==> config.mk <==
export PLATFORM = ihp-sg13g2
export DESIGN_NAME = uart_rx_buffered
export DESIGN_NICKNAME = d
export VERILOG_FILES = /design/src/rtl/uart_pkg.sv /design/src/rtl/byte_fifo.sv /design/src/rtl/uart_rx_buffered.sv
export SDC_FILE = /design/constraint.sdc
export NUM_CORES = 1
export LEC_CHECK = 0
export BUFFER_PORTS_ARGS = -buffer_cell sg13g2_buf_4
export CAP_MARGIN = 10
export CORE_ASPECT_RATIO = 0.8
export CORE_UTILIZATION = 40
export DETAILED_ROUTE_END_ITERATION = 6
export REMOVE_ABC_BUFFERS = 1
export SYNTH_ARGS = -nofsm -noshare
export SYNTH_HDL_FRONTEND = slang
export SYNTH_HIERARCHICAL = 1
export SYNTH_SLANG_ARGS = --single-unit
==> constraint.sdc <==
create_clock -name clock -period 3.14 [get_ports clock]
set_clock_uncertainty 0.15 [all_clocks]
set_input_delay 0.942 -clock clock [delete_from_list [all_inputs] [get_ports clock]]
set_output_delay 0.942 -clock clock [all_outputs]
set_load 0.02 [all_outputs]
==> src/rtl/uart_pkg.sv <==
// uart_pkg: shared definitions for the buffered UART receiver.
//   rx_state_e        - receive FSM state encoding
//   MIN_DIVIDER       - smallest usable clocks-per-bit value
//   FIFO_DEPTH_MIN/MAX and fifo_depth_legal() - legal receive FIFO sizes
package uart_pkg;

  typedef enum logic [2:0] {
    ST_IDLE      = 3'd0,
    ST_START     = 3'd1,
    ST_DATA      = 3'd2,
    ST_STOP      = 3'd3,
    ST_WAIT_HIGH = 3'd4
  } rx_state_e;

  localparam logic [15:0] MIN_DIVIDER    = 16'd4;
  localparam int          FIFO_DEPTH_MIN = 2;
  localparam int          FIFO_DEPTH_MAX = 16;

  // Depth must be a power of two so pointers wrap for free.
  function automatic bit fifo_depth_legal(input int depth);
    return (depth >= FIFO_DEPTH_MIN) && (depth <= FIFO_DEPTH_MAX) &&
           ((depth & (depth - 1)) == 0);
  endfunction

endpackage

==> src/rtl/byte_fifo.sv <==
// byte_fifo: show-ahead byte FIFO.
//   clock, reset_n : clock and asynchronous active-low reset
//   push, din      : write din when not full (or when full and popping)
//   pop            : advance the head; ignored when empty
//   dout           : current head, 0 when empty
//   full, empty    : status
//   count          : number of valid entries, 0..DEPTH
module byte_fifo #(
  parameter int DEPTH = 4
) (
  input  logic       clock,
  input  logic       reset_n,
  input  logic       push,
  input  logic       pop,
  input  logic [7:0] din,
  output logic [7:0] dout,
  output logic       full,
  output logic       empty,
  output logic [4:0] count
);

  localparam int PW = $clog2(DEPTH);

  logic [7:0]    mem_q [DEPTH];
  logic [PW-1:0] wr_ptr_q, wr_ptr_d;
  logic [PW-1:0] rd_ptr_q, rd_ptr_d;
  logic [4:0]    count_q, count_d;
  logic          push_ok;
  logic          pop_ok;

  assign full  = (count_q == 5'(DEPTH));
  assign empty = (count_q == 5'd0);
  assign count = count_q;
  assign dout  = empty ? 8'h00 : mem_q[rd_ptr_q];

  // A push into a full FIFO is accepted only when the head leaves on the
  // same edge; the write then lands in the slot being vacated.
  assign push_ok = push & (~full | pop);
  assign pop_ok  = pop & ~empty;

  always_comb begin
    wr_ptr_d = wr_ptr_q;
    rd_ptr_d = rd_ptr_q;
    count_d  = count_q;
    if (push_ok) wr_ptr_d = wr_ptr_q + 1'b1;
    if (pop_ok)  rd_ptr_d = rd_ptr_q + 1'b1;
    case ({push_ok, pop_ok})
      2'b10:   count_d = count_q + 5'd1;
      2'b01:   count_d = count_q - 5'd1;
      default: count_d = count_q;
    endcase
  end

  always_ff @(posedge clock or negedge reset_n) begin
    if (!reset_n) begin
      wr_ptr_q <= '0;
      rd_ptr_q <= '0;
      count_q  <= 5'd0;
    end else begin
      wr_ptr_q <= wr_ptr_d;
      rd_ptr_q <= rd_ptr_d;
      count_q  <= count_d;
    end
  end

  // Storage needs no reset: dout is forced to 0 while empty.
  always_ff @(posedge clock) begin
    if (push_ok) mem_q[wr_ptr_q] <= din;
  end

endmodule

==> src/rtl/uart_rx_buffered.sv <==
// uart_rx_buffered: 8N1 UART receiver with a show-ahead receive FIFO.
//   clock, reset_n  : clock and asynchronous active-low reset
//   clock_divider   : clocks per bit (values below 4 act as 4)
//   rx              : asynchronous serial input, idle high
//   read_en         : pop the FIFO head
//   clear_errors    : clear framing_error and overrun
//   data_out        : FIFO head (0 when empty)
//   data_ready      : FIFO not empty
//   framing_error   : sticky, stop bit sampled low
//   overrun         : sticky, byte dropped on a full FIFO
//   fifo_count      : FIFO occupancy
// Read handshake: data_ready is the valid, read_en the ready; a byte is
// consumed on a clock edge where both are high, and read_en alone does nothing.
// The FSM state is visible as state_q for checkers.
module uart_rx_buffered
  import uart_pkg::*;
#(
  parameter int FIFO_DEPTH = 4
) (
  input  logic        clock,
  input  logic        reset_n,
  input  logic [15:0] clock_divider,
  input  logic        rx,
  input  logic        read_en,
  input  logic        clear_errors,
  output logic [7:0]  data_out,
  output logic        data_ready,
  output logic        framing_error,
  output logic        overrun,
  output logic [4:0]  fifo_count
);

  if (!fifo_depth_legal(FIFO_DEPTH)) begin : g_bad_depth
    $error("uart_rx_buffered: FIFO_DEPTH must be a power of two in 2..16");
  end

  rx_state_e   state_q, state_d;
  logic [15:0] timer_q, timer_d;
  logic [2:0]  bit_idx_q, bit_idx_d;
  logic [7:0]  shift_q, shift_d;
  logic        fe_q, fe_d;
  logic        ov_q, ov_d;
  logic        rx_meta_q, rx_s_q;
  logic [1:0]  settle_q, settle_d;
  logic        armed_q, armed_d;
  logic [15:0] divider_eff;
  logic        expire;
  logic        rx_push;
  logic        fe_set;
  logic        fifo_full;
  logic        fifo_empty;

  assign divider_eff = (clock_divider < MIN_DIVIDER) ? MIN_DIVIDER : clock_divider;
  assign expire      = (timer_q <= 16'd1);

  // After reset the synchronizer holds 1 regardless of the line, so a line
  // that is low across reset release would look like a start bit. Reception
  // is armed only once the settled line has been seen high.
  assign settle_d = (settle_q == 2'd3) ? settle_q : settle_q + 2'd1;
  assign armed_d  = armed_q | ((settle_q == 2'd3) & rx_s_q);

  always_comb begin
    state_d   = state_q;
    timer_d   = (timer_q != 16'd0) ? timer_q - 16'd1 : 16'd0;
    bit_idx_d = bit_idx_q;
    shift_d   = shift_q;
    rx_push   = 1'b0;
    fe_set    = 1'b0;
    case (state_q)
      ST_IDLE: begin
        if (armed_q && !rx_s_q) begin
          state_d = ST_START;
          timer_d = divider_eff >> 1;
        end
      end
      ST_START: begin
        if (expire) begin
          if (!rx_s_q) begin
            state_d   = ST_DATA;
            timer_d   = divider_eff;
            bit_idx_d = 3'd0;
          end else begin
            state_d = ST_IDLE;
          end
        end
      end
      ST_DATA: begin
        if (expire) begin
          shift_d   = {rx_s_q, shift_q[7:1]};
          timer_d   = divider_eff;
          bit_idx_d = bit_idx_q + 3'd1;
          if (bit_idx_q == 3'd7) state_d = ST_STOP;
        end
      end
      ST_STOP: begin
        if (expire) begin
          if (rx_s_q) begin
            rx_push = 1'b1;
            state_d = ST_IDLE;
          end else begin
            fe_set  = 1'b1;
            state_d = ST_WAIT_HIGH;
          end
        end
      end
      ST_WAIT_HIGH: begin
        // A held break stays here, so it can never be read as more frames.
        if (rx_s_q) state_d = ST_IDLE;
      end
      default: state_d = ST_IDLE;
    endcase
  end

  // Set wins over clear. A push into a full FIFO is dropped unless the head
  // is popped on the same edge.
  assign fe_d = fe_set | (fe_q & ~clear_errors);
  assign ov_d = (rx_push & fifo_full & ~read_en) | (ov_q & ~clear_errors);

  always_ff @(posedge clock or negedge reset_n) begin
    if (!reset_n) begin
      rx_meta_q <= 1'b1;
      rx_s_q    <= 1'b1;
      state_q   <= ST_IDLE;
      timer_q   <= 16'd0;
      bit_idx_q <= 3'd0;
      shift_q   <= 8'h00;
      fe_q      <= 1'b0;
      ov_q      <= 1'b0;
      settle_q  <= 2'd0;
      armed_q   <= 1'b0;
    end else begin
      rx_meta_q <= rx;
      rx_s_q    <= rx_meta_q;
      state_q   <= state_d;
      timer_q   <= timer_d;
      bit_idx_q <= bit_idx_d;
      shift_q   <= shift_d;
      fe_q      <= fe_d;
      ov_q      <= ov_d;
      settle_q  <= settle_d;
      armed_q   <= armed_d;
    end
  end

  byte_fifo #(.DEPTH(FIFO_DEPTH)) u_fifo (
    .clock   (clock),
    .reset_n (reset_n),
    .push    (rx_push),
    .pop     (read_en),
    .din     (shift_d),
    .dout    (data_out),
    .full    (fifo_full),
    .empty   (fifo_empty),
    .count   (fifo_count)
  );

  assign data_ready    = ~fifo_empty;
  assign framing_error = fe_q;
  assign overrun       = ov_q;

endmodule

==> results.md, run 1 <==
- Core Util, Final: 0.498
- CP endpoint kind: output port
- Slew Viols, Final: 0
- Core Region: 17500 um^2
- Final worst path period need: 2.45 ns
- Worst Setup Path Type: reg -> out
- Pwr Total: 0.00333 W
- RSZ-0062 raised after global routing: no
- PortBufs: 36
- CTS root buf: buf_8
- Sequential element share of the synthesized area: 0.529
- Final global-route overflow total: 0
- DIE HEIGHT: 155 um
- Yosys warnings: 4
- Max-fanout violation count: 1
- Die Wd: 185 um
- Initial antenna violation count: 0
- CP max-delay cell: or3_1
- Synth Register Bits: 78
- Final wirelength: 12000 um
- Most used cell, CP: or3_1
- Status: finished, violations left
- Worst slew margin: 0.806
- CTS clock-pin slew for the worst setup and hold paths: 0.03 ns
- Worst Setup Start Kind: register
- Crit-path leading delay family: simple AND/OR/NAND/NOR gates
- Final Net Count: 481
- Layout area overhead: 20.9%
- Synth Flop Type: dfrbpq_1
- CTS tree: built
- WHS Path Cells: 0
- Crit-path cells: or3_1 > or3_1 > buf_1 > and2_1 > buf_4
- First-pass DRT Iterations: 4
- Gate Count Post-Synth: 366
- Filler Cell Count: 983
- Peak supply drop: 3.92 mV
- DP HPWL: 9090 um
- Iter 0 DRT Violations: 160
- Gr usage total: 0.0584
- Failing checks: max-fanout violations
- Tapcells: 0
- Routed vias: 2908
- Final period util: 0.781
- Worst path arrival time: 1.36 ns
- # IOs: 37
- Worst hold margin: 0.0435 ns
- Fin Setup TNS: 0 ns
- Synth cell types: 34
- Clock buffer depth: 2
- CP required: 2.05 ns
- R2R cell count: 7
- DR DRC count: 0
- Most frequent cells in the layout: dfrbpq_1, mux2_1, buf_4, tiehi, o21ai_1
- Via-to-Cell Ratio: 6.32
- PwrDens: 380 nW/um^2
- Antenna diodes: 0
- # hold bufs at CTS: 0
- Largest net degree at the start of global routing: 17
- CTS Buf Count: 17
- Total Die Area: 28800 um^2
- Max Cap Viol: 0
- Share of cells above drive strength 1: 0.139
- Worst path max stage delay: 0.24 ns
- CTS H-tree lvls: 4
- Min-Delay Path Class: reg -> reg
- Fmax: 0.408 GHz
- Commonest non-fill, non-tap cell in the layout: dfrbpq_1
- Synthesized area: 7230 um^2
- Post-route ant nets: 0
- Post-CTS resize count: 0
- Setup-failing EPs final: 0
- Routed length per instance: 26.1 um
- Worst-Skew Late Latency: 0.29 ns
- Slew @ Worst Pin: 0.485 ns
- Syn Area/Cell: 19.8 um^2
- P_leak: 609 nW
- Vias in the first global route: 3060
- Starting Density: 0.412
- Site row count: 31
- Final hold violation count: 0
- Post-CTS setup buffers: 0
- Final GP Congestion: 0.486
- Worst Path Buf+Inv: 2
- Critical path depth: 5
- Critical path fanouts, max: 8
- Clock Sinks: 78
- First-pass GRT wire length: 19200 um
## layout make-up
cell class / instances / area (um^2) / area share
inverter: 22 / 120 / 0.0137
sequential: 78 / 3820 / 0.437
tie: 32 / 232 / 0.0266
clock inverter: 2 / 10.9 / 0.00125
timing repair buffer: 60 / 697 / 0.0797
clock buffer: 17 / 749 / 0.0857
multi-input combinational: 249 / 3110 / 0.356
## worst reg2reg max path: stages, from the launching register on
cell and delay (ns):
dfrbpq_1 0.20, nor4_1 0.30, nand4_1 0.36, nor4_2 0.23, inv_1 0.17, nor3_2 0.16, nor2b_1 0.44, mux2_1 0.26
## power breakdown
group	total, W	switching [W]	internal (W)
Sequential	0.00166	0.000120	0.00154
Combinational	0.000587	0.000269	0.000318
Clock	0.00108	0.000314	0.000763
## final timing paths
kind	startpoint	endpoint	slack (ns)
hold reg to reg	rx_meta_q	rx_s_q	0.04
hold / removal	rx_meta_q	rx_s_q	0.04
max in group asynchronous	reset_n	shift_q[6]	1.59
setup reg to reg	timer_q[13]	u_fifo/mem_q[0][1]	0.75
min in group asynchronous	reset_n	u_fifo/count[2]	0.71
setup / recovery	u_fifo/count[4]	data_out[0]	0.69
## metrics by stage
stage | area, um^2 | setup WS, ns | std cells
after floorplan | 7280 | 0.619 | 381
after global placement | 7980 | 0.833 | 441
after detailed placement | 7980 | 0.750 | 441
after CTS | 8740 | 0.661 | 460
after global routing | 8740 | 0.563 | 460
final | 8740 | 0.689 | 460
## routing by layer
layer,vias to the layer above,wire length (um),track usage
Metal1,1534,-,-
Metal2,1339,6110,0.136
Metal3,33,5750,0.101
Metal4,2,134,0
Metal5,-,7,0
## flip-flops by register name, summed over array words and instances (netlist names)
signal	cells
shift_q	8
u_fifo/wr_ptr_q	2
u_fifo/rd_ptr_q	2
timer_q	16
rx_meta_q	1
overrun	1
rx_s_q	1
settle_q	2
bit_idx_q	3
framing_error	1
u_fifo/count	5
state_q	3
armed_q	1
u_fifo/mem_q	32
## synthesized netlist by cell type (2+ instances only)
library cell | number | area, um^2
dfrbpq_1 | 78 | 3820
mux2_1 | 42 | 762
o21ai_1 | 28 | 254
inv_1 | 22 | 120
nand2_1 | 17 | 123
a22oi_1 | 16 | 174
a21oi_1 | 13 | 118
nor2_1 | 13 | 94.3
and2_1 | 12 | 109
nand2b_1 | 11 | 99.8
buf_1 | 10 | 72.6
nor4_1 | 10 | 109
xnor2_1 | 10 | 145
nor2b_1 | 9 | 81.6
mux4_1 | 8 | 305
nand3_1 | 8 | 72.6
nand4_1 | 8 | 87.1
nor3_1 | 8 | 72.6
buf_4 | 5 | 72.6
nor3_2 | 5 | 81.6
xor2_1 | 5 | 72.6
a21o_1 | 4 | 50.8
or2_1 | 4 | 36.3
a221oi_1 | 3 | 43.5
nand3b_1 | 3 | 38.1
nor4_2 | 3 | 65.3
or3_1 | 3 | 38.1
nand2_2 | 2 | 21.8
## kinds of logic after synthesis
family,count (synthesis),share of synthesized area
flip-flops,78,0.529
XOR/XNOR,15,0.0301
buffers and inverters,38,0.0399
multiplexers,50,0.148
other,1,0.00100
AO/OA/AOI/OAI,65,0.0905
AND/OR/NAND/NOR,119,0.162
Power figures use the tool's default switching activity.
==> run 2, diff against run 1 <==
clock period = 2.55 ns   (was 3.14 ns; I/O delays follow)
==> run 2 against run 1 <==
- the flow still finishes with violations (max-fanout violations)
- combinational power rose by 20%
- core utilization rose by 0.19 points
- cell area rose by 0.37%
- non-clock buffer count rose by 4
- sequential power rose by 24%
- count of clock-buffer cells in the layout did not move
- wire length fell by 1.5%
- global-route usage barely moved
==> results.md, run 2 (same netlist as run 1, synthesis figures left out) <==
- CTS H-tree lvls: 4
- CP endpoint kind: output port
- Critical path fanouts, max: 8
- Vias in the first global route: 3035
- Via-to-Cell Ratio: 6.18
- Fin Setup TNS: 0 ns
- # IOs: 37
- Routed vias: 2867
- Status: finished, violations left
- Final period util: 0.900
- Regs by FF count: u_fifo/mem_q: 32 flops, timer_q: 16 flops, shift_q: 8 flops
- Clock buffer depth: 2
- Post-CTS resize count: 0
- Worst slew margin: 0.819
- Setup-failing EPs final: 0
- Failing checks: max-fanout violations
- Crit-path cells: or3_1 > or3_1 > buf_1 > and2_1 > buf_4
- First-pass GRT wire length: 19300 um
- Worst Setup Path Type: reg -> out
- Post-CTS setup buffers: 0
- Final wirelength: 11800 um
- Tapcells: 0
- First-pass DRT Iterations: 4
- Final Net Count: 485
- CTS clock-pin slew for the worst setup and hold paths: 0.03 ns
- Final worst slack: 0.256 ns
- # hold bufs at CTS: 0
- CP max-delay cell: or3_1
- Worst path max stage delay: 0.24 ns
- Clock Sinks: 78
- Layout area overhead: 21.4%
- Slew Viols, Final: 0
- Final non-filler cell total: 464
- Final global-route overflow total: 0
- Iter 0 DRT Violations: 110
- Commonest non-fill, non-tap cell in the layout: dfrbpq_1
- Most frequent cells in the layout: dfrbpq_1, mux2_1, buf_4, tiehi, o21ai_1
- Post-place setup slack: 0.366 ns
- PwrDens: 467 nW/um^2
- Max FFs per register: 32
- Worst path arrival time: 1.38 ns
- Gr usage total: 0.0588
- Final hold violation count: 0
- Final GP Congestion: 0.489
- CP required: 1.64 ns
- Worst Setup Start Kind: register
- Placed cells: 445
- Crit-path leading delay family: simple AND/OR/NAND/NOR gates
- RSZ-0062 raised after global routing: no
- Min-Delay Path Class: reg -> reg
- Site row count: 31
- Starting Density: 0.412
- DIE HEIGHT: 155 um
- P_leak: 610 nW
- Core Region: 17500 um^2
- DP HPWL: 8980 um
- CTS Buf Count: 17
- PortBufs: 36
- Peak supply drop: 4.02 mV
- Routed length per instance: 25.5 um
- Share of cells above drive strength 1: 0.142
- Worst Path Buf+Inv: 2
- Total Die Area: 28800 um^2
- Largest net degree at the start of global routing: 17
- Slew @ Worst Pin: 0.453 ns
- CTS root buf: buf_8
- Fmax: 0.436 GHz
- DR DRC count: 0
- Initial antenna violation count: 0
- CTS tree: built
- Antenna diodes: 0
- Max-fanout violation count: 1
- Most used cell, CP: or3_1
- Max Cap Viol: 0
- Most flops, register: u_fifo/mem_q
- Final worst path period need: 2.29 ns
- Post-route ant nets: 0
- Die Wd: 185 um
- Worst-Skew Late Latency: 0.29 ns
## run 2: cell types whose count changed in the layout (fill, tap and decap cells not counted), sizes merged
cell / previous run / this run
buf: 77 / 81
## run 2: path summary, 6_finish.rpt
kind                                       from                  to  slack, ns  cells past startpoint
worst max-delay path            u_fifo/count[3]         data_out[7]       0.26                      5
worst min-delay path                  rx_meta_q              rx_s_q       0.04                      0
worst max register to register       timer_q[4]  u_fifo/mem_q[0][6]       0.38                      8
worst min register to register        rx_meta_q              rx_s_q       0.04                      0
max in group asynchronous               reset_n          shift_q[2]       1.20                      3
min in group asynchronous               reset_n         settle_q[1]       0.52                      1
## run 2: routing by layer
layer	routed length, um	track usage	share of wire	up-vias
Metal5	0	0	0	-
Metal4	103	0.000313	0.0087	0
Metal3	5810	0.105	0.49	29
Metal2	5900	0.133	0.50	1290
Metal1	-	-	-	1548
## run 2: through the flow
step                utilization  cell area, um^2  power (W)  hold slack [ns]
floorplan                     -             7280    0.00255           0.0336
global placement          0.457             8010    0.00277           0.0350
detailed placement        0.457             8010    0.00278           0.0342
CTS                       0.500             8770    0.00412           0.0427
global route              0.500             8770    0.00426           0.0444
finish                    0.500             8770    0.00410           0.0418
## run 2: worst register-to-register path: cells and delay by family, from the launching register on
family                 cells  stage delay [ns]
DFF                        1             0.22
and+or+nand+nor            5             1.16
buffers and inverters      2             0.35
muxes                      1             0.18
## run 2: layout make-up
type                            instances  area [um^2]
Multi-Input combinational cell        249         3110
Inverter                               22          120
Timing Repair Buffer                   64          729
Fill cell                             963         8770
Clock inverter                          2         10.9
Sequential cell                        78         3820
Tie cell                               32          232
Clock buffer                           17          749
## run 2: power by group
group,total (W),switching [W],internal (W)
combinational,0.000706,0.000313,0.000393
clock,0.00133,0.000391,0.000939
sequential,0.00206,0.000161,0.00190
total,0.00410,0.000865,0.00323
==> run 3, diff against run 2 <==
RECOVER_POWER = 100   (was not set)
SLEW_MARGIN = 20   (was not set)
==> run 3 against run 2 <==
- the run still ends with max-fanout violations unresolved
- first-iteration DRC count grew 1.8%
- sequential power about the same
- die area did not move
- global-route usage unchanged
- clock power about the same
- cell area shrank 1.8%
- sequential share of layout area increased by 0.78 points
- critical endpoint unchanged
- highest routed layer unchanged
==> results.md, run 3 (same netlist as run 1, synthesis figures left out) <==
- Status: finished, violations left
- Failing checks: max-fanout violations
- Critical path fanouts, max: 8
- PortBufs: 36
- RR Startpoint: timer_q[4]
- Max FFs per register: 32
- Min-Delay Path Class: reg -> reg
- Max-fanout violation count: 1
- Gr usage total: 0.0588
- Worst path max stage delay: 0.24 ns
- P_leak: 614 nW
- Post-CTS resize count: 0
- WL Metal2: 5930 um
- DIE HEIGHT: 155 um
- Initial antenna violation count: 0
- Fmax: 0.432 GHz
- DR DRC count: 0
- Layout area overhead: 19.3%
- Fin Setup TNS: 0 ns
- Worst-Skew Late Latency: 0.29 ns
- Peak supply drop: 4.02 mV
- Core Region: 17500 um^2
- Antenna diodes: 0
- CP max-delay cell: or3_1
- Starting Density: 0.412
- Hold path start: rx_meta_q
- Worst slew margin: 0.761
- CTS clock-pin slew for the worst setup and hold paths: 0.03 ns
- Iter 0 DRT Violations: 112
- RSZ-0062 raised after global routing: no
- Slew Viols, Final: 0
- DP HPWL: 8980 um
- CTS Buf Count: 17
- Via-to-Cell Ratio: 6.22
- WL Metal4: 93 um
- Worst Setup Start Kind: register
- Post-place setup slack: 0.366 ns
- Clock Sinks: 78
- CTS tree: built
- Regs by FF count: u_fifo/mem_q: 32 flops, timer_q: 16 flops, shift_q: 8 flops
- Final global-route overflow total: 0
- Commonest non-fill, non-tap cell in the layout: dfrbpq_1
- CTS H-tree lvls: 4
- CP startpoint: u_fifo/count[4]
- Most flops, register: u_fifo/mem_q
- Worst path arrival time: 1.40 ns
- CTS root buf: buf_8
- Top sig layer: Metal4
- Slew @ Worst Pin: 0.599 ns
- Metal3 Routed Length: 5820 um
- CP endpoint kind: output port
- Post-route ant nets: 0
- Most frequent cells in the layout: dfrbpq_1, buf_1, mux2_1, tiehi, o21ai_1
- # hold bufs at CTS: 0
- Final wirelength: 11800 um
- Routed vias: 2887
- Worst Setup Path Type: reg -> out
- PwrDens: 472 nW/um^2
- Final Net Count: 485
- Vias in the first global route: 3035
- CP required: 1.64 ns
- Total Die Area: 28800 um^2
- Worst hold margin: 0.0418 ns
- Final GP Congestion: 0.489
- Largest net degree at the start of global routing: 17
- Die Wd: 185 um
- Share of cells above drive strength 1: 0.0905
- First-pass DRT Iterations: 4
- # IOs: 37
- Final hold violation count: 0
- Crit-path cells: or3_1 > or3_1 > buf_1 > and2_1 > buf_1
- Max Cap Viol: 0
- Final worst path period need: 2.31 ns
- Routed length per instance: 25.5 um
- Final worst slack: 0.237 ns
- Clock buffer depth: 2
- First-pass GRT wire length: 19300 um
- Setup-failing EPs final: 0
- Final period util: 0.907
- Tapcells: 0
- Post-CTS setup buffers: 0
- Site row count: 31
run 3: cell count changes in the layout (fill, tap and decap cells not counted), sizes merged:
cell	change
buf	-1
dlygate4sd2	+1
run 3: final cells by class:
type / count / area, um^2
inverters: 22 / 120
clock buffers: 17 / 749
multi-input cells: 249 / 3090
tie cells: 32 / 232
flip-flops and latches: 78 / 3820
clock inverters: 2 / 10.9
repair buffers: 64 / 597
fillers: 977 / 8930
run 3: report_power, final:
group	total, W	switching [W]	internal [W]
clock	0.00133	0.000392	0.000939
combinational	0.000680	0.000312	0.000369
sequential	0.00206	0.000160	0.00190
total	0.00407	0.000864	0.00321
run 3: per-stage QoR:
step | instances | power [W] | area [um^2] | util
2_1_floorplan | 381 | 0.00255 | 7280 | -
3_5_place_dp | 445 | 0.00278 | 8010 | 0.457
6_report | 464 | 0.00407 | 8620 | 0.491
4_1_cts | 464 | 0.00412 | 8770 | 0.500
5_1_grt | 464 | 0.00424 | 8620 | 0.491
3_3_place_gp | 445 | 0.00277 | 8010 | 0.457
run 3: critical path, delay by kind of cell, from the launching register on:
kind	cells	cell delay, ns
simple gates	3	0.57
flops	1	0.23
buf+inv	2	0.31
run 3: final timing paths:
path | end | slack, ns | depth (start not counted)
worst min register to register | rx_s_q | 0.04 | 0
worst min-delay path | rx_s_q | 0.04 | 0
max in group asynchronous | shift_q[2] | 1.12 | 3
min in group asynchronous | settle_q[1] | 0.58 | 1
worst max register to register | u_fifo/mem_q[0][6] | 0.37 | 8
worst max-delay path | data_out[7] | 0.24 | 5
run 3: routing by layer:
layer,global-route usage,vias to the layer above
Metal2,0.133,1313
Metal4,0.000313,0
Metal1,-,1550
Metal3,0.105,24
Metal5,0,-
